<file path="src/rtl/mac_stream_accumulator_if.sv">
// ---------------------------------------------------------------------------
// mac_stream_accumulator_if
//   Bundles the operand stream (valid/ready with last marker and abort) and
//   the result stream (valid/ready) of mac_stream_accumulator.
//   master : producer of operand beats and consumer of results
//   slave  : the accumulator itself
// Signals
//   in_valid/in_ready/in_a/in_b/in_last : operand beat handshake and payload
//   abort                               : drop the vector in progress
//   out_valid/out_ready                 : result handshake
//   out_acc/out_count/out_ovf           : result, beat count, overflow flag
// ---------------------------------------------------------------------------
interface mac_stream_accumulator_if #(
  parameter int A_W   = 8,
  parameter int B_W   = 8,
  parameter int ACC_W = 20,
  parameter int CNT_W = 8
);
  logic             in_valid;
  logic             in_ready;
  logic [A_W-1:0]   in_a;
  logic [B_W-1:0]   in_b;
  logic             in_last;
  logic             abort;
  logic             out_valid;
  logic             out_ready;
  logic [ACC_W-1:0] out_acc;
  logic [CNT_W-1:0] out_count;
  logic             out_ovf;

  modport master (
    output in_valid, in_a, in_b, in_last, abort, out_ready,
    input  in_ready, out_valid, out_acc, out_count, out_ovf
  );

  modport slave (
    input  in_valid, in_a, in_b, in_last, abort, out_ready,
    output in_ready, out_valid, out_acc, out_count, out_ovf
  );
endinterface

</file>
<file path="src/rtl/mac_stream_accumulator.sv">
// ---------------------------------------------------------------------------
// mac_stream_accumulator
//   Two-stage pipelined multiply-accumulate engine. Each accepted beat is
//   multiplied in stage P and added into a per-vector accumulator in stage A.
//   The beat flagged in_last closes the vector: its final sum, beat count and
//   sticky overflow flag are loaded into the result register and presented on
//   a valid/ready output. Signed or unsigned operands; saturating or wrapping
//   accumulation.
// Ports
//   clk  : rising-edge clock
//   rst  : asynchronous reset, active high
//   bus  : slave side of mac_stream_accumulator_if (operand and result streams)
// ---------------------------------------------------------------------------
module mac_stream_accumulator #(
  parameter int A_W      = 8,
  parameter int B_W      = 8,
  parameter int ACC_W    = 20,
  parameter int CNT_W    = 8,
  parameter bit SIGNED   = 1'b0,
  parameter bit SATURATE = 1'b1
) (
  input  logic                      clk,
  input  logic                      rst,
  mac_stream_accumulator_if.slave   bus
);

  localparam int P_W = A_W + B_W;

  if (ACC_W < P_W) begin : g_acc_w_check
    $error("mac_stream_accumulator: ACC_W must be >= A_W+B_W");
  end

  typedef enum logic {S_FIRST, S_ACCUM} state_t;

  state_t           state;
  logic             p_valid;
  logic             p_last;
  logic [P_W-1:0]   prod_q;
  logic [ACC_W-1:0] acc_q;
  logic [CNT_W-1:0] cnt_q;
  logic             ovf_q;

  logic             stall;
  logic             in_fire;
  logic [P_W-1:0]   a_ext;
  logic [P_W-1:0]   b_ext;
  logic [P_W-1:0]   prod_d;

  // Result stage holds while its consumer is not ready; abort blocks intake
  // so the discarded vector cannot leak a beat into the next one.
  assign stall        = bus.out_valid & ~bus.out_ready;
  assign bus.in_ready = ~rst & ~stall & ~bus.abort;
  assign in_fire      = bus.in_valid & bus.in_ready;

  // Extending both operands to the product width and keeping the low P_W
  // bits of the product gives the correct two's complement or unsigned result.
  assign a_ext  = {{B_W{SIGNED & bus.in_a[A_W-1]}}, bus.in_a};
  assign b_ext  = {{A_W{SIGNED & bus.in_b[B_W-1]}}, bus.in_b};
  assign prod_d = a_ext * b_ext;

  // Stage A arithmetic, one guard bit wider than the accumulator.
  logic [ACC_W:0]   prod_x;
  logic [ACC_W:0]   base_x;
  logic [ACC_W:0]   sum_x;
  logic             ovf_now;
  logic [ACC_W-1:0] sum_sel;
  logic [CNT_W-1:0] cnt_next;
  logic             ovf_next;
  logic             first;

  assign first = (state == S_FIRST);

  // NOTE: every signal assigned in always_comb gets a default at the top so
  // no path leaves it unassigned, which would otherwise infer a latch.
  always_comb begin
    prod_x   = {{(ACC_W + 1 - P_W){SIGNED & prod_q[P_W-1]}}, prod_q};
    base_x   = first ? '0 : {SIGNED & acc_q[ACC_W-1], acc_q};
    sum_x    = base_x + prod_x;
    ovf_now  = 1'b0;
    sum_sel  = sum_x[ACC_W-1:0];

    if (SIGNED) begin
      // Same-sign operands whose sum changes sign have overflowed.
      ovf_now = (base_x[ACC_W-1] == prod_x[ACC_W-1]) &&
                (sum_x[ACC_W-1] != base_x[ACC_W-1]);
      if (SATURATE && ovf_now) begin
        sum_sel = prod_x[ACC_W-1] ? {1'b1, {(ACC_W-1){1'b0}}}
                                  : {1'b0, {(ACC_W-1){1'b1}}};
      end
    end else begin
      ovf_now = sum_x[ACC_W];
      if (SATURATE && ovf_now) begin
        sum_sel = '1;
      end
    end

    ovf_next = ovf_now | (~first & ovf_q);

    if (first) begin
      cnt_next = CNT_W'(1);
    end else if (cnt_q == '1) begin
      cnt_next = cnt_q;
    end else begin
      cnt_next = cnt_q + CNT_W'(1);
    end
  end

  // NOTE: sequential state uses non-blocking assignments so every register
  // samples the pre-edge values regardless of statement order.
  always_ff @(posedge clk or posedge rst) begin
    if (rst) begin
      state         <= S_FIRST;
      p_valid       <= 1'b0;
      p_last        <= 1'b0;
      prod_q        <= '0;
      acc_q         <= '0;
      cnt_q         <= '0;
      ovf_q         <= 1'b0;
      bus.out_valid <= 1'b0;
      bus.out_acc   <= '0;
      bus.out_count <= '0;
      bus.out_ovf   <= 1'b0;
    end else begin
      // Consumed results drop; a result loaded below on the same edge wins.
      if (bus.out_valid && bus.out_ready) begin
        bus.out_valid <= 1'b0;
      end

      if (bus.abort) begin
        // The result register is left alone; only the vector in flight goes.
        p_valid <= 1'b0;
        state   <= S_FIRST;
        acc_q   <= '0;
        cnt_q   <= '0;
        ovf_q   <= 1'b0;
      end else if (!stall) begin
        p_valid <= in_fire;
        if (in_fire) begin
          prod_q <= prod_d;
          p_last <= bus.in_last;
        end

        if (p_valid) begin
          if (p_last) begin
            state         <= S_FIRST;
            bus.out_valid <= 1'b1;
            bus.out_acc   <= sum_sel;
            bus.out_count <= cnt_next;
            bus.out_ovf   <= ovf_next;
          end else begin
            state <= S_ACCUM;
            acc_q <= sum_sel;
            cnt_q <= cnt_next;
            ovf_q <= ovf_next;
          end
        end
      end
    end
  end

endmodule

</file>
<file path="src/flat_wrapper.sv">
// flat-port wrapper written by rule: the top's interface ports become plain ports
module mac_stream_accumulator_flat 
#(
  parameter int A_W      = 8,
  parameter int B_W      = 8,
  parameter int ACC_W    = 20,
  parameter int CNT_W    = 8,
  parameter bit SIGNED   = 1'b0,
  parameter bit SATURATE = 1'b1
)
  (clk, rst, bus_in_valid, bus_in_a, bus_in_b, bus_in_last, bus_abort, bus_out_ready, bus_in_ready, bus_out_valid, bus_out_acc, bus_out_count, bus_out_ovf);
  mac_stream_accumulator_if #(.A_W(A_W), .B_W(B_W), .ACC_W(ACC_W), .CNT_W(CNT_W)) bus_i ();
  input  logic clk;
  input  logic rst;
  input wire logic [$bits(bus_i.in_valid)-1:0] bus_in_valid;
  input wire logic [$bits(bus_i.in_a)-1:0] bus_in_a;
  input wire logic [$bits(bus_i.in_b)-1:0] bus_in_b;
  input wire logic [$bits(bus_i.in_last)-1:0] bus_in_last;
  input wire logic [$bits(bus_i.abort)-1:0] bus_abort;
  input wire logic [$bits(bus_i.out_ready)-1:0] bus_out_ready;
  output wire logic [$bits(bus_i.in_ready)-1:0] bus_in_ready;
  output wire logic [$bits(bus_i.out_valid)-1:0] bus_out_valid;
  output wire logic [$bits(bus_i.out_acc)-1:0] bus_out_acc;
  output wire logic [$bits(bus_i.out_count)-1:0] bus_out_count;
  output wire logic [$bits(bus_i.out_ovf)-1:0] bus_out_ovf;
  assign bus_i.in_valid = bus_in_valid;
  assign bus_i.in_a = bus_in_a;
  assign bus_i.in_b = bus_in_b;
  assign bus_i.in_last = bus_in_last;
  assign bus_i.abort = bus_abort;
  assign bus_i.out_ready = bus_out_ready;
  assign bus_in_ready = bus_i.in_ready;
  assign bus_out_valid = bus_i.out_valid;
  assign bus_out_acc = bus_i.out_acc;
  assign bus_out_count = bus_i.out_count;
  assign bus_out_ovf = bus_i.out_ovf;
  mac_stream_accumulator #(.A_W(A_W), .B_W(B_W), .ACC_W(ACC_W), .CNT_W(CNT_W), .SIGNED(SIGNED), .SATURATE(SATURATE)) u_core (.clk(clk), .rst(rst), .bus(bus_i));
endmodule
</file>
<file path="config.mk">
export PLATFORM = ihp-sg13g2
export DESIGN_NAME = mac_stream_accumulator_flat
export DESIGN_NICKNAME = d
export VERILOG_FILES = /design/src/rtl/mac_stream_accumulator_if.sv /design/src/rtl/mac_stream_accumulator.sv /design/src/flat_wrapper.sv
export SDC_FILE = /design/constraint.sdc
export NUM_CORES = 1
export LEC_CHECK = 0
export BUFFER_PORTS_ARGS = -buffer_cell sg13g2_buf_4
export CORE_MARGIN = 24
export CORE_UTILIZATION = 56
export CTS_CLUSTER_DIAMETER = 120
export DETAILED_ROUTE_END_ITERATION = 10
export MAX_ROUTING_LAYER = Metal4
export PLACE_DENSITY = 0.79
export SYNTH_ARGS = -nofsm -noshare
export SYNTH_HDL_FRONTEND = slang
export SYNTH_SLANG_ARGS = --single-unit
</file>
<file path="constraint.sdc">
create_clock -name clk -period 2.3 [get_ports clk]
set_clock_uncertainty 0.05 [all_clocks]
set_input_delay 0.345 -clock clk [delete_from_list [all_inputs] [get_ports clk]]
set_output_delay 0.345 -clock clk [all_outputs]
set_load 0.005 [all_outputs]
</file>
<file path="ihp-sg13g2_excerpts/config.mk">
# Excerpt of ihp-sg13g2/config.mk
# The design's config.mk overrides what is set with ?=.
export DONT_USE_CELLS += \
sg13g2_lgcp_1 \
sg13g2_sighold \
sg13g2_slgcp_1 \
sg13g2_dfrbp_2
export IO_PLACER_V ?= Metal2
export IO_PLACER_H ?= Metal3
export MIN_ROUTING_LAYER    ?= Metal2
export MAX_ROUTING_LAYER    ?= Metal5
</file>
<file path="ihp-sg13g2_excerpts/tech.lef">
# Excerpt of ihp-sg13g2/lef/sg13g2_tech.lef
LAYER Metal1
  TYPE ROUTING ;
  DIRECTION HORIZONTAL ;
  PITCH 0.42 ;
  WIDTH 0.16 ;
END Metal1
LAYER Metal2
  TYPE ROUTING ;
  DIRECTION VERTICAL ;
  PITCH 0.48 ;
  WIDTH 0.20 ;
END Metal2
LAYER Metal3
  TYPE ROUTING ;
  DIRECTION HORIZONTAL ;
  PITCH 0.42 ;
  WIDTH 0.20 ;
END Metal3
LAYER Metal4
  TYPE ROUTING ;
  DIRECTION VERTICAL ;
  PITCH 0.48 ;
  WIDTH 0.20 ;
END Metal4
LAYER Metal5
  TYPE ROUTING ;
  DIRECTION HORIZONTAL ;
  PITCH 0.42 ;
  WIDTH 0.20 ;
END Metal5
# Excerpt of ihp-sg13g2/lef/sg13g2_stdcell.lef
SITE CoreSite
  CLASS CORE ;
  SIZE 0.48 BY 3.78 ;
END CoreSite
</file>
<file path="ihp-sg13g2_excerpts/setRC.tcl">
# Excerpt of ihp-sg13g2/setRC.tcl
# Resistance in kohm and capacitance in pF, per um of wire. Final timing uses extracted values instead.
set_layer_rc -layer Metal2 -resistance 2.53519E-03 -capacitance 1.69121E-04
set_layer_rc -layer Metal3 -resistance 1.54329E-03 -capacitance 1.82832E-04
set_layer_rc -layer Metal4 -resistance 6.31424E-04 -capacitance 1.66454E-04
set_layer_rc -layer Metal5 -resistance 6.84051E-04 -capacitance 8.57431E-05
set_wire_rc -signal -resistance 2.07259E-03 -capacitance 1.73072E-04
set_wire_rc -clock -resistance 2.48603E-03 -capacitance 1.44812E-04
</file>
<file path="ihp-sg13g2_excerpts/cells.lib">
/* An excerpt, not the whole library; the values are those that the flow read. Cells: for some kinds
   of gate, the type with the most instances after synthesis of run 1. Some cells of the worst setup
   path after synthesis of run 1 are included. Delay tables are given for some arcs of that path. Of
   an arc's conditions, only those that set its delay on the path are kept. Other cells, attributes
   and tables are omitted. */
/* ihp-sg13g2/lib/sg13g2_stdcell_typ_1p20V_25C.lib */
library (sg13g2_stdcell_typ_1p20V_25C) {
  delay_model : table_lookup;
  capacitive_load_unit (1,pf);
  leakage_power_unit : "1pW";
  time_unit : "1ns";
  voltage_unit : "1V";
  nom_temperature : 25;
  nom_voltage : 1.2;
  operating_conditions (sg13g2_stdcell_typ_1p20V_25C) {
    process : 1;
    temperature : 25;
    voltage : 1.2;
  }
  lu_table_template (TIMING_DELAY_7x7ds1) {
    variable_1 : input_net_transition;
    variable_2 : total_output_net_capacitance;
  }
  cell (sg13g2_a22oi_1) {
    area : 10.8486;
    pin (Y) {
      direction : "output";
      function : "!((A1*A2)+(B1*B2))";
      timing () {
        related_pin : "A2";
        timing_sense : negative_unate;
        timing_type : combinational;
        when : "(A1 * B1)";
        cell_rise (TIMING_DELAY_7x7ds1) {
          index_1 ("0.0186, 0.0966, 0.174, 0.3294, 0.6408, 1.263, 2.5074");
          index_2 ("0.001, 0.0234, 0.039, 0.0648, 0.108, 0.18, 0.3");
          values ( \
            "0.0613914, 0.19217, 0.281642, 0.430346, 0.678371, 1.09188, 1.78201", \
            "0.0914372, 0.225951, 0.315976, 0.46448, 0.713476, 1.12657, 1.81727", \
            "0.110246, 0.254308, 0.345001, 0.493732, 0.742196, 1.15669, 1.84546", \
            "0.135567, 0.304329, 0.400462, 0.552075, 0.801306, 1.21529, 1.90483", \
            "0.166234, 0.383976, 0.495571, 0.660718, 0.918833, 1.33579, 2.02576", \
            "0.19977, 0.497113, 0.636707, 0.833165, 1.12242, 1.56313, 2.26241", \
            "0.24372, 0.647254, 0.836079, 1.09066, 1.4424, 1.95054, 2.70573" \
          );
        }
      }
    }
    pin (A1) {
      direction : "input";
      capacitance : 0.00310361;
    }
    pin (A2) {
      direction : "input";
      capacitance : 0.00309569;
    }
    pin (B1) {
      direction : "input";
      capacitance : 0.00303787;
    }
    pin (B2) {
      direction : "input";
      capacitance : 0.00301539;
    }
  }
  cell (sg13g2_buf_4) {
    area : 14.5152;
    pin (X) {
      direction : "output";
      function : "A";
      timing () {
        related_pin : "A";
        timing_sense : positive_unate;
        timing_type : combinational;
        cell_fall (TIMING_DELAY_7x7ds1) {
          index_1 ("0.0186, 0.0966, 0.174, 0.3294, 0.6408, 1.263, 2.5074");
          index_2 ("0.001, 0.0936, 0.156, 0.2592, 0.432, 0.72, 1.2");
          values ( \
            "0.0624446, 0.126646, 0.162059, 0.219971, 0.3164, 0.47678, 0.744084", \
            "0.0998451, 0.165055, 0.200625, 0.258456, 0.354944, 0.515315, 0.782426", \
            "0.124525, 0.191821, 0.227359, 0.285247, 0.381483, 0.541902, 0.809068", \
            "0.159644, 0.231784, 0.267445, 0.325087, 0.421314, 0.581694, 0.848629", \
            "0.206049, 0.287523, 0.324136, 0.381138, 0.476863, 0.636349, 0.903047", \
            "0.260422, 0.356317, 0.393672, 0.451581, 0.546171, 0.704788, 0.970741", \
            "0.316414, 0.433542, 0.476436, 0.536923, 0.632485, 0.792146, 1.05667" \
          );
        }
      }
    }
    pin (A) {
      direction : "input";
      capacitance : 0.00370215;
    }
  }
  cell (sg13g2_dfrbpq_1) {
    area : 48.9888;
    cell_leakage_power : 510.516;
    pin (Q) {
      direction : "output";
      function : "IQ";
    }
    pin (CLK) {
      direction : "input";
      capacitance : 0.00276968;
    }
    pin (D) {
      direction : "input";
      capacitance : 0.00141962;
    }
    pin (RESET_B) {
      direction : "input";
      capacitance : 0.00508666;
    }
    ff (IQ,IQN) {
      clear : "RESET_B'";
      clocked_on : "CLK";
      next_state : "D";
    }
  }
  cell (sg13g2_nand2_1) {
    area : 7.2576;
    cell_leakage_power : 81.2456;
    pin (Y) {
      direction : "output";
      function : "!(A*B)";
    }
    pin (A) {
      direction : "input";
      capacitance : 0.00288593;
    }
    pin (B) {
      direction : "input";
      capacitance : 0.00297812;
    }
  }
  cell (sg13g2_o21ai_1) {
    area : 9.072;
    cell_leakage_power : 126.64;
    pin (Y) {
      direction : "output";
      function : "!((A1+A2)*B1)";
      timing () {
        related_pin : "A1";
        timing_sense : negative_unate;
        timing_type : combinational;
        cell_fall (TIMING_DELAY_7x7ds1) {
          index_1 ("0.0186, 0.0966, 0.174, 0.3294, 0.6408, 1.263, 2.5074");
          index_2 ("0.001, 0.0234, 0.039, 0.0648, 0.108, 0.18, 0.3");
          values ( \
            "0.0463427, 0.141384, 0.206096, 0.312835, 0.491527, 0.788969, 1.28459", \
            "0.0732122, 0.176555, 0.241735, 0.348663, 0.527427, 0.824863, 1.32033", \
            "0.089886, 0.206298, 0.274053, 0.382101, 0.560917, 0.858647, 1.35448", \
            "0.11147, 0.254549, 0.329951, 0.444608, 0.626838, 0.925009, 1.42063", \
            "0.137592, 0.328458, 0.419869, 0.550991, 0.749079, 1.05726, 1.55546", \
            "0.166737, 0.433131, 0.552685, 0.716619, 0.949946, 1.29328, 1.81636", \
            "0.199399, 0.565233, 0.732938, 0.954609, 1.25187, 1.66783, 2.264" \
          );
        }
      }
    }
    pin (A1) {
      direction : "input";
      capacitance : 0.00337155;
    }
    pin (A2) {
      direction : "input";
      capacitance : 0.0033406;
    }
    pin (B1) {
      direction : "input";
      capacitance : 0.00320963;
    }
  }
}
</file>
### Use of the excerpt's cells after synthesis of run 1

Instances and area
* nand2_1: count 149, area 1081.4 sq um
* o21ai_1: count 118, area 1070.5 sq um
* dfrbpq_1: count 78, area 3821.1 sq um
* a22oi_1: count 33, area 358.0 sq um
* buf_4: count 8, area 116.1 sq um
* other types (29): count 570, area 6009.3 sq um
* all cells: count 956, area 12456.4 sq um

### Worst setup path after synthesis of run 1, arc by arc

OpenSTA, ideal clock, no wires.

* path kind: input to register
* arrival at the input port: 0.3450 ns

Arcs
* buf_8: arc A->X, edge in and out rise->rise, input transition 0.0000 ns, fanout 8, load capacitance 0.0283 pF, arc delay 0.0575 ns
* nand2_1: arc B->Y, edge in and out rise->fall, input transition 0.0267 ns, fanout 1, load capacitance 0.0056 pF, arc delay 0.0570 ns
* xnor2_1: arc A->Y, edge in and out fall->rise, input transition 0.0441 ns, fanout 4, load capacitance 0.0204 pF, arc delay 0.1790 ns
* mux2_1: arc S->X, edge in and out rise->fall, input transition 0.1963 ns, fanout 3, load capacitance 0.0116 pF, arc delay 0.2288 ns
* xnor2_1: arc A->Y, edge in and out fall->fall, input transition 0.0594 ns, fanout 1, load capacitance 0.0051 pF, arc delay 0.1074 ns
* xnor2_1: arc B->Y, edge in and out fall->fall, input transition 0.0539 ns, fanout 4, load capacitance 0.0120 pF, arc delay 0.1316 ns
* or3_2: arc A->X, edge in and out fall->fall, input transition 0.1026 ns, fanout 3, load capacitance 0.0084 pF, arc delay 0.2108 ns
* a22oi_1: arc A2->Y, edge in and out fall->rise, input transition 0.0496 ns, fanout 1, load capacitance 0.0035 pF, arc delay 0.0882 ns
* o21ai_1: arc A2->Y, edge in and out rise->fall, input transition 0.0785 ns, fanout 2, load capacitance 0.0089 pF, arc delay 0.0935 ns
* o21ai_1: arc A1->Y, edge in and out fall->rise, input transition 0.0779 ns, fanout 2, load capacitance 0.0091 pF, arc delay 0.1464 ns
* o21ai_1: arc A1->Y, edge in and out rise->fall, input transition 0.1283 ns, fanout 1, load capacitance 0.0036 pF, arc delay 0.0924 ns
* buf_4: arc A->X, edge in and out fall->fall, input transition 0.0528 ns, fanout 5, load capacitance 0.0206 pF, arc delay 0.0925 ns
* a21oi_2: arc A1->Y, edge in and out fall->rise, input transition 0.0317 ns, fanout 1, load capacitance 0.0058 pF, arc delay 0.0610 ns
* nor2_2: arc B->Y, edge in and out rise->fall, input transition 0.0537 ns, fanout 3, load capacitance 0.0116 pF, arc delay 0.0458 ns
* a221oi_1: arc B2->Y, edge in and out fall->rise, input transition 0.0365 ns, fanout 1, load capacitance 0.0056 pF, arc delay 0.1556 ns
* xnor2_1: arc A->Y, edge in and out rise->rise, input transition 0.1402 ns, fanout 1, load capacitance 0.0035 pF, arc delay 0.1237 ns
* o21ai_1: arc A2->Y, edge in and out rise->fall, input transition 0.0711 ns, fanout 1, load capacitance 0.0014 pF, arc delay 0.0569 ns

* arrival: 2.2731 ns
* data required time: 2.1236 ns
* path slack: -0.1495 ns

==> metrics, run 1 <==
mapped cell area=approximately 0.012 sq mm; Total GRT Usage=a little under an eighth; Worst-Margin Slew=0.360 ns; Setup crit end kind=flip-flop; top post-synthesis cells by area=dfrbpq_1, xnor2_1, nand2_1; post-synth top area cell=dfrbpq_1; max-fanout violation count=1; antenna violations before repair=0; Peak supply drop=12.1 mV; Syn Nets=978; clock-pin slew on the worst setup and hold paths=roughly 0.03 ns; fin util=approximately 76%; area grow syn2layout=30.5%; Min-Delay Path Class=in2reg; Initial Utilization=roughly three fifths; Worst slew margin=a little under nine tenths; sequential power share=a little over two fifths; minimum clock period=2.34 ns; unrepaired setup endpoints after global routing=true; Net Sw Frac=between 20% and 30%; Die Wd=just under 200 microns; DR vias=7426; Worst Path Required=between 2 and 2.5 ns; Sink Count=78; first-pass GRT wire length=about 40000 microns; P_sw=about 1400 uW; GP Congestion=0.649; R2R Setup Slk=-0.04 ns; Avg WL per Cell=21.6 microns; final WL=26900 microns; violated checks=max-fanout violations, negative setup slack; cell count of the worst reg-to-reg path=16; CP startpoint=bus_in_a[2]; drt first pass iters=4; clock network power share=26.5%; largest net degree at the start of global routing=17; CP Capture Point=u_core.prod_q[14]; # diodes=0; P per Cell Area=roughly 340 mW/mm^2; n_taps=0; DR iter-0 viols=about 470; Ports=53; Pleak=0.457 uW; hold slack=0.152 ns; row cnt=38; f_max=427 MHz; status=complete, but fails checks; Hold Vio Cnt, Final=0; max_cap viols=0; register area=around 0.0038 sq mm; Arr. time, crit path=around 2.5 ns; hpwl dp=19500 microns; Final Setup Violations=15; share of layout cells above drive strength 1=16.2%; Root Driver=buf_8; PortBufs=52; most frequent cell after synthesis=nand2_1; number of global-route vias before repair=6881; Netlist cell types=34; final worst path period share=102%; sequential area share after synthesis=a little under a third; R2R Path End=u_core.bus.out_acc[14]; CTS Buffer Depth=2; total core area=between 0.02 and 0.025 sq mm; CTS H-Tree Depth=4; nets=~1300; worst-path maximum fanout=6; Clock Latency Late Sink=around 0.29 ns; FILL cells=~890; Post-synth top cells=nand2_1, o21ai_1, dfrbpq_1, xnor2_1, nor2_1; Hold Startpoint=bus_abort; Antenna Nets Post-Route=0; Yosys reg bits=between 70 and 80; CTS tree=built; Main synth FF type=dfrbpq_1; Yosys top cell area share=~31%; Avg Cell Area, Syn=between 10 and 15 sq um; grt ovf=0; vias per std cell=between 5 and 6; DRC=0; Ys Warns=1; multi-input logic area=about 0.0079 sq mm; internal power=slightly above 4000 uW; final-report max-slew violation count=0; Critical R2R Launch=u_core.prod_q[1]; combinational power share=31.1%; die area=0.0389 sq mm; min setup slack post-route=-0.0441 ns; Critical Path Source Type=input port; CTS buffer count=17; critical path class=in2reg; Die H=roughly 200 microns; post-synthesis cell count=roughly 960
[cells in the final DEF (no fill, tap or decap), types with 11 or more instances in the layout]
cell / n
buf_1: 243
nand2_1: 130
o21ai_1: 118
xnor2_1: 78
dfrbpq_1: 74
nor2_1: 58
buf_4: 50
a21oi_1: 42
inv_1: 41
a22oi_1: 33
buf_2: 33
xor2_1: 31
a21o_1: 30
and2_1: 26
buf_16: 26
nand2_2: 25
nand2b_1: 23
a21oi_2: 23
nand3_1: 21
mux2_1: 20
or2_1: 19
nor2_2: 16
a221oi_1: 15
buf_8: 13
nor3_1: 11
nand4_1: 11
[per-layer routing]
metal / global-route usage, % / vias to the layer above / wire [microns]
Metal1: - / 3865 / -
Metal3: 12.4 / 288 / 10400
Metal4: 0.307 / 0 / 1830
Metal2: 22.1 / 3273 / 14600
Metal5: - / - / 0
[registers in the layout, summed over array words and instances, names as in the netlist]
name	count
u_core.p_last	1
u_core.ovf_q	1
u_core.bus.out_acc	20
u_core.cnt_q	8
u_core.bus.out_ovf	1
u_core.bus.out_valid	1
u_core.state	1
u_core.prod_q	16
u_core.bus.out_count	8
u_core.p_valid	1
u_core.acc_q	20
[power by group through the flow]
| stage | sequential, uW | clock, uW | combinational, uW |
|---|---|---|---|
| 6_report | 2370 | 1480 | 1730 |
| 4_1_cts | 2370 | 1480 | 1590 |
| 2_1_floorplan | 2300 | 0 | 1070 |
| 3_5_place_dp | 2370 | 0 | 1570 |
| 3_3_place_gp | 2360 | 0 | 1540 |
| 5_1_grt | 2400 | 1540 | 1910 |
[worst min-delay path by stage]
stage                                         end  cells past startpoint  slack, ns
after global placement    u_core.bus.out_count[1]                      2       0.23
after global routing                 u_core.state                      2       0.14
after floorplan            u_core.bus.out_acc[10]                      2       0.22
after detailed placement   u_core.bus.out_acc[15]                      2       0.23
final                                u_core.state                      2       0.15
after CTS                            u_core.state                      2       0.13
[repair_timing]
| action | in CTS | in global routing |
|---|---|---|
| gates resized for setup | 2 | 106 |
| hold buffers | 0 | 0 |
| pin swaps | 4 | 81 |
| setup endpoints to repair | 32 | 49 |
| setup buffers | 4 | 36 |
[stage by stage]
step	setup WS [ns]	TNS, ns	power, uW	area [sq um]	instances
after global routing	-0.204	-5.50	5850	16300	1246
final	-0.0441	-0.256	5570	16300	1246
after CTS	0.00911	0	5440	15300	1211
after detailed placement	-0.278	-2.98	3950	14500	1188
after global placement	-0.207	-1.45	3900	14500	1188
after floorplan	-0.0866	-0.179	3370	12500	956
[final cells by class]
type,instances,share of cell area (%)
clock buffer,17,4.61
inverter,39,1.31
multi-input combinational,762,48.8
sequential,78,23.6
clock inverter,2,0.0670
timing repair buffer,348,21.7
[cells by family (layout without fill, tap and decap cells)]
| logic type | Yosys count | count (layout) | synth area share (%) |
|---|---|---|---|
| AOI/OAI and AO/OA | 261 | 261 | 21.1 |
| buffers and inverters | 116 | 406 | 7.95 |
| muxes | 21 | 21 | 3.06 |
| xor gates and xnor gates | 109 | 109 | 12.7 |
| DFF | 78 | 78 | 30.7 |
| and+or+nand+nor | 371 | 371 | 24.5 |
[critical path, cell delays in order]
cell and delay, ns:
buf_16 0.06, buf_16 0.06, buf_1 0.06, nand4_1 0.13, o21ai_1 0.13, xnor2_1 0.14
xnor2_1 0.10, xnor2_1 0.13, or3_2 0.21, a22oi_1 0.09, o21ai_1 0.10, o21ai_1 0.17
o21ai_1 0.16, buf_1 0.11, a21oi_2 0.08, a21oi_1 0.07, or2_2 0.16, a221oi_1 0.12
Note: power is estimated with default switching activity, not from simulation.
==> run 2, diff against run 1 <==
CORE_UTILIZATION = 62   (was 56)
CTS_CLUSTER_DIAMETER = 50   (was 120)
PLACE_DENSITY = 0.82   (was 0.79)
TNS_END_PERCENT = 10   (was unset)
clock period = 2.4 ns   (was 2.3 ns; I/O delays follow)
==> run 2 against run 1 <==
- worst hold slack improved by 0.045 ns
- power fell by 6.4%
- final area is 6.5% lower
- sequential share of layout area up 1.6 points
- cell count down 4.3%
- combinational power is 11% lower
- the run ends with max-fanout violations unresolved
- setup slack gained 0.15 ns
- wire length shrank 6.9%
- critical path depth shrank 3
- sequential power down 4%
- global-route usage grew 0.97 points
- clock power fell by 5%
==> metrics, run 2 (same netlist as run 1, synthesis figures left out) <==
status=complete, but fails checks (unchanged); violated checks=max-fanout violations (was max-fanout violations, negative setup slack); Clock Latency Late Sink=0.29 ns (about the same); Root Driver=buf_8 (unchanged); row cnt=36 (was 38); highest metal used=Metal4 (unchanged); placed cells=1148 (was 1188); share of layout cells above drive strength 1=10.9% (was 16.2%); die area=0.0360 sq mm (was 0.0389 sq mm); Peak supply drop=7.08 mV (was 12.1 mV); Critical R2R Launch=u_core.prod_q[1] (unchanged); area grow syn2layout=22.0% (was 30.5%); Die H=190 microns (was 197 microns); routed wl Metal4=1830 microns (about the same); P per Cell Area=343 mW/mm^2 (about the same); max_cap viols=0 (unchanged); max-fanout violation count=1 (unchanged); antenna violations before repair=0 (unchanged); number of global-route vias before repair=6817 (was 6881); critical path class=reg2reg (was in2reg); nets=1214 (was 1268); unrepaired setup endpoints after global routing=true (unchanged); Worst-Margin Slew=0.345 ns (was 0.360 ns); hpwl dp=19800 microns (was 19500 microns); Avg WL per Cell=21.0 microns (was 21.6 microns); CP startpoint=u_core.prod_q[1] (was bus_in_a[2]); Final Setup Violations=0 (was 15); hold_buf cts=0 (unchanged); Worst Path Required=2.50 ns (was 2.40 ns); DP Area=0.0141 sq mm (was 0.0145 sq mm); commonest non-fill, non-tap cell in the layout=buf_1 (unchanged); CTS H-Tree Depth=4 (unchanged); Pleak=0.362 uW (was 0.457 uW); minimum clock period=around 2.3 ns; PortBufs=52 (unchanged); final worst path period share=95.8%; Arr. time, crit path=2.40 ns (was 2.45 ns); cell count of the worst reg-to-reg path=15 (was 16); final instance area=0.0152 sq mm (was 0.0163 sq mm); DR iter-0 viols=493 (was 468); first-pass GRT wire length=40200 microns (was 40300 microns); hold slack=0.198 ns (was 0.152 ns); Ports=53 (unchanged); vias per std cell=6.11 (was 5.96); total core area=0.0193 sq mm (was 0.0214 sq mm); Worst slew margin=86.2% (was 85.6%); drt first pass iters=5 (was 4); Initial Utilization=64.7% (was 58.3%); Routed Metal3 length=9710 microns (was 10400 microns); # diodes=0 (unchanged); grt ovf=0 (unchanged); Hold Vio Cnt, Final=0 (unchanged); Largest regs=u_core.acc_q: 20 flops, u_core.bus.out_acc: 20 flops, u_core.prod_q: 16 flops (unchanged); setup TNS=0 ns (was -0.256 ns); Critical Path Source Type=flip-flop (was input port); CTS tree=built (unchanged); most frequent cells in the layout=buf_1, nand2_1, o21ai_1 (unchanged); final WL=25000 microns (was 26900 microns); DRC=0 (unchanged); worst-path maximum fanout=4 (was 6); CTS Buffer Depth=2 (unchanged); DR vias=7278 (was 7426); final-report max-slew violation count=0 (unchanged); n_taps=0 (unchanged); Die Wd=190 microns (was 197 microns); f_max=~440 MHz; Total GRT Usage=12.6% (was 11.7%); Setup crit end kind=flip-flop (unchanged); register area=0.00383 sq mm (about the same); largest net degree at the start of global routing=17 (unchanged); worst hold stages=2 (unchanged); CTS buffer count=17 (unchanged); clock-pin slew on the worst setup and hold paths=0.03 ns (about the same); FILL cells=843 (was 892); Antenna Nets Post-Route=0 (unchanged); Sink Count=78 (unchanged); Min-Delay Path Class=in2reg (unchanged); wire length on Metal2=13500 microns (was 14600 microns); multi-input logic area=0.00773 sq mm (was 0.00793 sq mm); fin util=78.9% (was 76.0%); final std cells w/o fill=1192 (was 1246); Hold Startpoint=bus_abort (unchanged); GP Congestion=0.623 (was 0.649)
[run 2: critical path, stage by stage, from the launching register on]
cell	delay [ns]
dfrbpq_2	0.19
or2_1	0.12
a221oi_1	0.21
o21ai_1	0.13
a221oi_1	0.22
o21ai_1	0.15
a221oi_1	0.19
nor2_2	0.08
a221oi_1	0.13
nor3_2	0.08
and2_2	0.11
or2_1	0.12
a21o_1	0.13
nand4_1	0.05
nand4_1	0.13
o21ai_1	0.07
[run 2: layout make-up]
| cell class | instances | share of cell area [%] |
|---|---|---|
| Sequential cell | 78 | 25.2 |
| Timing Repair Buffer | 294 | 17.5 |
| Inverter | 39 | 1.40 |
| Multi-Input combinational cell | 762 | 50.9 |
| Clock inverter | 2 | 0.0716 |
| Clock buffer | 17 | 4.93 |
[run 2: per-stage QoR]
step	setup slack (ns)	total power, uW
2_1_floorplan	-0.00202	3230
3_3_place_gp	-0.125	3710
3_5_place_dp	-0.212	3780
4_1_cts	-0.0346	5190
5_1_grt	-0.115	5480
6_report	0.101	5220
[run 2: what timing repair did]
item	in CTS	in global routing
setup endpoints to repair	29	48
resized for setup	0	34
setup buffers	2	24
pin swaps	3	21
[run 2: worst paths after layout]
path	end	slack, ns
min in group asynchronous	u_core.bus.out_count[4]	0.37
hold / removal	u_core.state	0.20
max in group asynchronous	u_core.bus.out_acc[13]	1.34
hold reg to reg	u_core.bus.out_count[1]	0.23
setup reg to reg	u_core.bus.out_acc[17]	0.10
setup / recovery	u_core.bus.out_acc[17]	0.10
[run 2: power by group]
part | total, uW | internal [uW] | switching [uW]
Sequential | 2270 | 2110 | 163
Combinational | 1540 | 780 | 761
Clock | 1400 | 998 | 405
[run 2: routing by layer]
layer | track usage, % | vias to the layer above
Metal1 | - | 3758
Metal2 | 24.3 | 3209
Metal3 | 12.9 | 311
Metal4 | 0.640 | 0
Metal5 | - | -
==> run 3, diff against run 2 <==
CORE_UTILIZATION = 63   (was 62)
CTS_BUF_LIST = sg13g2_buf_4 sg13g2_buf_8   (was unset)
PLACE_DENSITY = 0.84   (was 0.82)
==> run 3 against run 2 <==
- the run still ends with max-fanout violations unresolved
- global-route usage down 0.34 points
- largest power group unchanged
- critical path type is now in2reg
- final area decreased by 1.5%
- worst hold slack improved by 0.036 ns
- utilization decreased by 0.38 points
- die area down 1.2%
==> metrics, run 3 (same netlist as run 1, synthesis figures left out) <==
Arr. time, crit path=2.40 ns (about the same); final WL=24100 microns (was 25000 microns); Total Power=4650 uW (was 5220 uW); n_taps=0 (unchanged); Setup crit end kind=flip-flop (unchanged); antenna violations before repair=0 (unchanged); DRC=0 (unchanged); CP startpoint=bus_in_a[2] (was u_core.prod_q[1]); FILL cells=848 (was 843); most frequent cells in the layout=buf_1, nand2_1, o21ai_1 (unchanged); CTS Buffer Depth=2 (unchanged); vias per std cell=5.93 (was 6.11); Worst slew margin=88.6% (was 86.2%); Critical Path Source Type=input port (was flip-flop); total core area=0.0191 sq mm (was 0.0193 sq mm); Worst Path Required=2.45 ns (was 2.50 ns); CP peak stage delay=0.20 ns (was 0.22 ns); CP cell instances=buf_16, buf_8, nand2_2, xor2_1, xnor2_1, xor2_1, xor2_1, buf_1, mux2_1, nand2_1, xnor2_1, nor2_2, o21ai_1, a21oi_2, nor2_2, a221oi_1, xnor2_1, o21ai_1 (was or2_1, a221oi_1, o21ai_1, a221oi_1, o21ai_1, a221oi_1, nor2_2, a221oi_1, nor3_2, and2_2, or2_1, a21o_1, nand4_1, nand4_1, o21ai_1); highest metal used=Metal4 (unchanged); status=complete, but fails checks (unchanged); Die Wd=189 microns (was 190 microns); Sink Count=78 (unchanged); hpwl dp=19300 microns (was 19800 microns); Root Driver=buf_8 (unchanged); Avg WL per Cell=20.3 microns (was 21.0 microns); Clock Latency Late Sink=0.23 ns (was 0.29 ns); Pleak=0.357 uW (was 0.362 uW); CP Buf/Inv Count=3 (was 0); drt first pass iters=5 (unchanged); minimum clock period=2.35 ns (was 2.30 ns); Hold Startpoint=u_core.bus.out_acc[5] (was bus_abort); CTS tree=built (unchanged); die area=0.0356 sq mm (was 0.0360 sq mm); Hold Vio Cnt, Final=0 (unchanged); GP Congestion=0.626 (was 0.623); Min-Delay Path Class=reg2reg (was in2reg); setup TNS=0 ns (unchanged); # diodes=0 (unchanged); f_max=425 MHz (was 435 MHz); clock-pin slew on the worst setup and hold paths=0.03 ns (about the same); first-pass GRT wire length=39000 microns (was 40200 microns); critical path's top delay family=XOR/XNOR gates (was compound AO/OA/AOI/OAI gates); commonest non-fill, non-tap cell in the layout=buf_1 (unchanged); share of layout cells above drive strength 1=12.2% (was 10.9%); Worst-Margin Slew=0.287 ns (was 0.345 ns); min setup slack post-route=0.0471 ns (was 0.101 ns); CTS H-Tree Depth=4 (unchanged); Place WS=-0.160 ns (was -0.212 ns); unrepaired setup endpoints after global routing=true (unchanged); row cnt=36 (unchanged); DR vias=7041 (was 7278); placed cells=1145 (was 1148); Largest regs=u_core.acc_q: 20 flops, u_core.bus.out_acc: 20 flops, u_core.prod_q: 16 flops (unchanged); nets=1209 (was 1214); area grow syn2layout=20.2% (was 22.0%); final worst path period share=98.0% (was 95.8%); Antenna Nets Post-Route=0 (unchanged); Initial Utilization=65.3% (was 64.7%); final std cells w/o fill=1187 (was 1192); final-report max-slew violation count=0 (unchanged); PortBufs=52 (unchanged); max_cap viols=0 (unchanged); Routed Metal3 length=9410 microns (was 9710 microns); violated checks=max-fanout violations (unchanged); routed wl Metal4=1430 microns (was 1830 microns); hold_buf cts=0 (unchanged); max-fanout violation count=1 (unchanged); Die H=189 microns (was 190 microns); Ports=53 (unchanged); DR iter-0 viols=557 (was 493); critical path class=in2reg (was reg2reg); P per Cell Area=310 mW/mm^2 (was 343 mW/mm^2); CTS buffer count=17 (unchanged); Critical R2R Launch=u_core.prod_q[1] (unchanged); wire length on Metal2=13300 microns (was 13500 microns); CP max-delay cell=o21ai_1 (was a221oi_1); Final Setup Violations=0 (unchanged); largest net degree at the start of global routing=17 (unchanged); Peak supply drop=10.2 mV (was 7.08 mV); number of global-route vias before repair=6739 (was 6817); worst-path maximum fanout=8 (was 4); grt ovf=0 (unchanged); Total GRT Usage=12.3% (was 12.6%)
-- run 3: cell count changes in the layout (fill, tap and decap cells not counted), sizes merged --
cell  delta
buf      -5
-- run 3: report_power, final --
group	total, uW	internal (uW)	switching (uW)
Combinational	1550	799	747
Clock	837	517	321
Sequential	2260	2110	154
Total	4650	3420	1220
-- run 3: cell type report --
| cell class | instances | area, sq um | area share [%] |
|---|---|---|---|
| inverter | 39 | 212 | 1.42 |
| multi-input combinational | 762 | 7750 | 51.8 |
| sequential | 78 | 3830 | 25.6 |
| clock buffer | 17 | 401 | 2.68 |
| clock inverter | 2 | 10.9 | 0.0727 |
| timing repair buffer | 289 | 2770 | 18.5 |
-- run 3: final timing paths --
kind | end | slack [ns] | depth (start not counted)
setup / recovery | u_core.prod_q[13] | 0.05 | 18
hold / removal | u_core.bus.out_acc[5] | 0.23 | 2
setup reg to reg | u_core.bus.out_acc[17] | 0.13 | 15
hold reg to reg | u_core.bus.out_acc[5] | 0.23 | 2
max in group asynchronous | u_core.acc_q[5] | 1.30 | 5
min in group asynchronous | u_core.acc_q[0] | 0.53 | 3
-- run 3: routing by layer --
| layer | vias up | global-route usage [%] |
|---|---|---|
| Metal4 | 0 | 0.0869 |
| Metal2 | 3054 | 24.3 |
| Metal3 | 246 | 12.5 |
| Metal5 | - | - |
| Metal1 | 3741 | - |
-- run 3: worst register-to-register path, delay by kind of cell, from the launching register on --
kind,cells,stage delay (ns)
AOI/OAI and AO/OA,8,1.22
and+or+nand+nor,7,0.69
DFF,1,0.20
-- run 3: timing repair --
action,in CTS,in global routing
gates resized for setup,0,48
setup endpoints to repair,3,48
pin swaps,1,57
setup buffers,1,22
-- run 3: metrics by stage --
stage	hold WS (ns)	instance area [sq um]	utilization, %
after floorplan	0.220	12500	-
after global placement	0.224	14100	74.1
after detailed placement	0.231	14100	74.1
after CTS	0.238	14600	76.3
after global routing	0.225	15000	78.5
final	0.234	15000	78.5
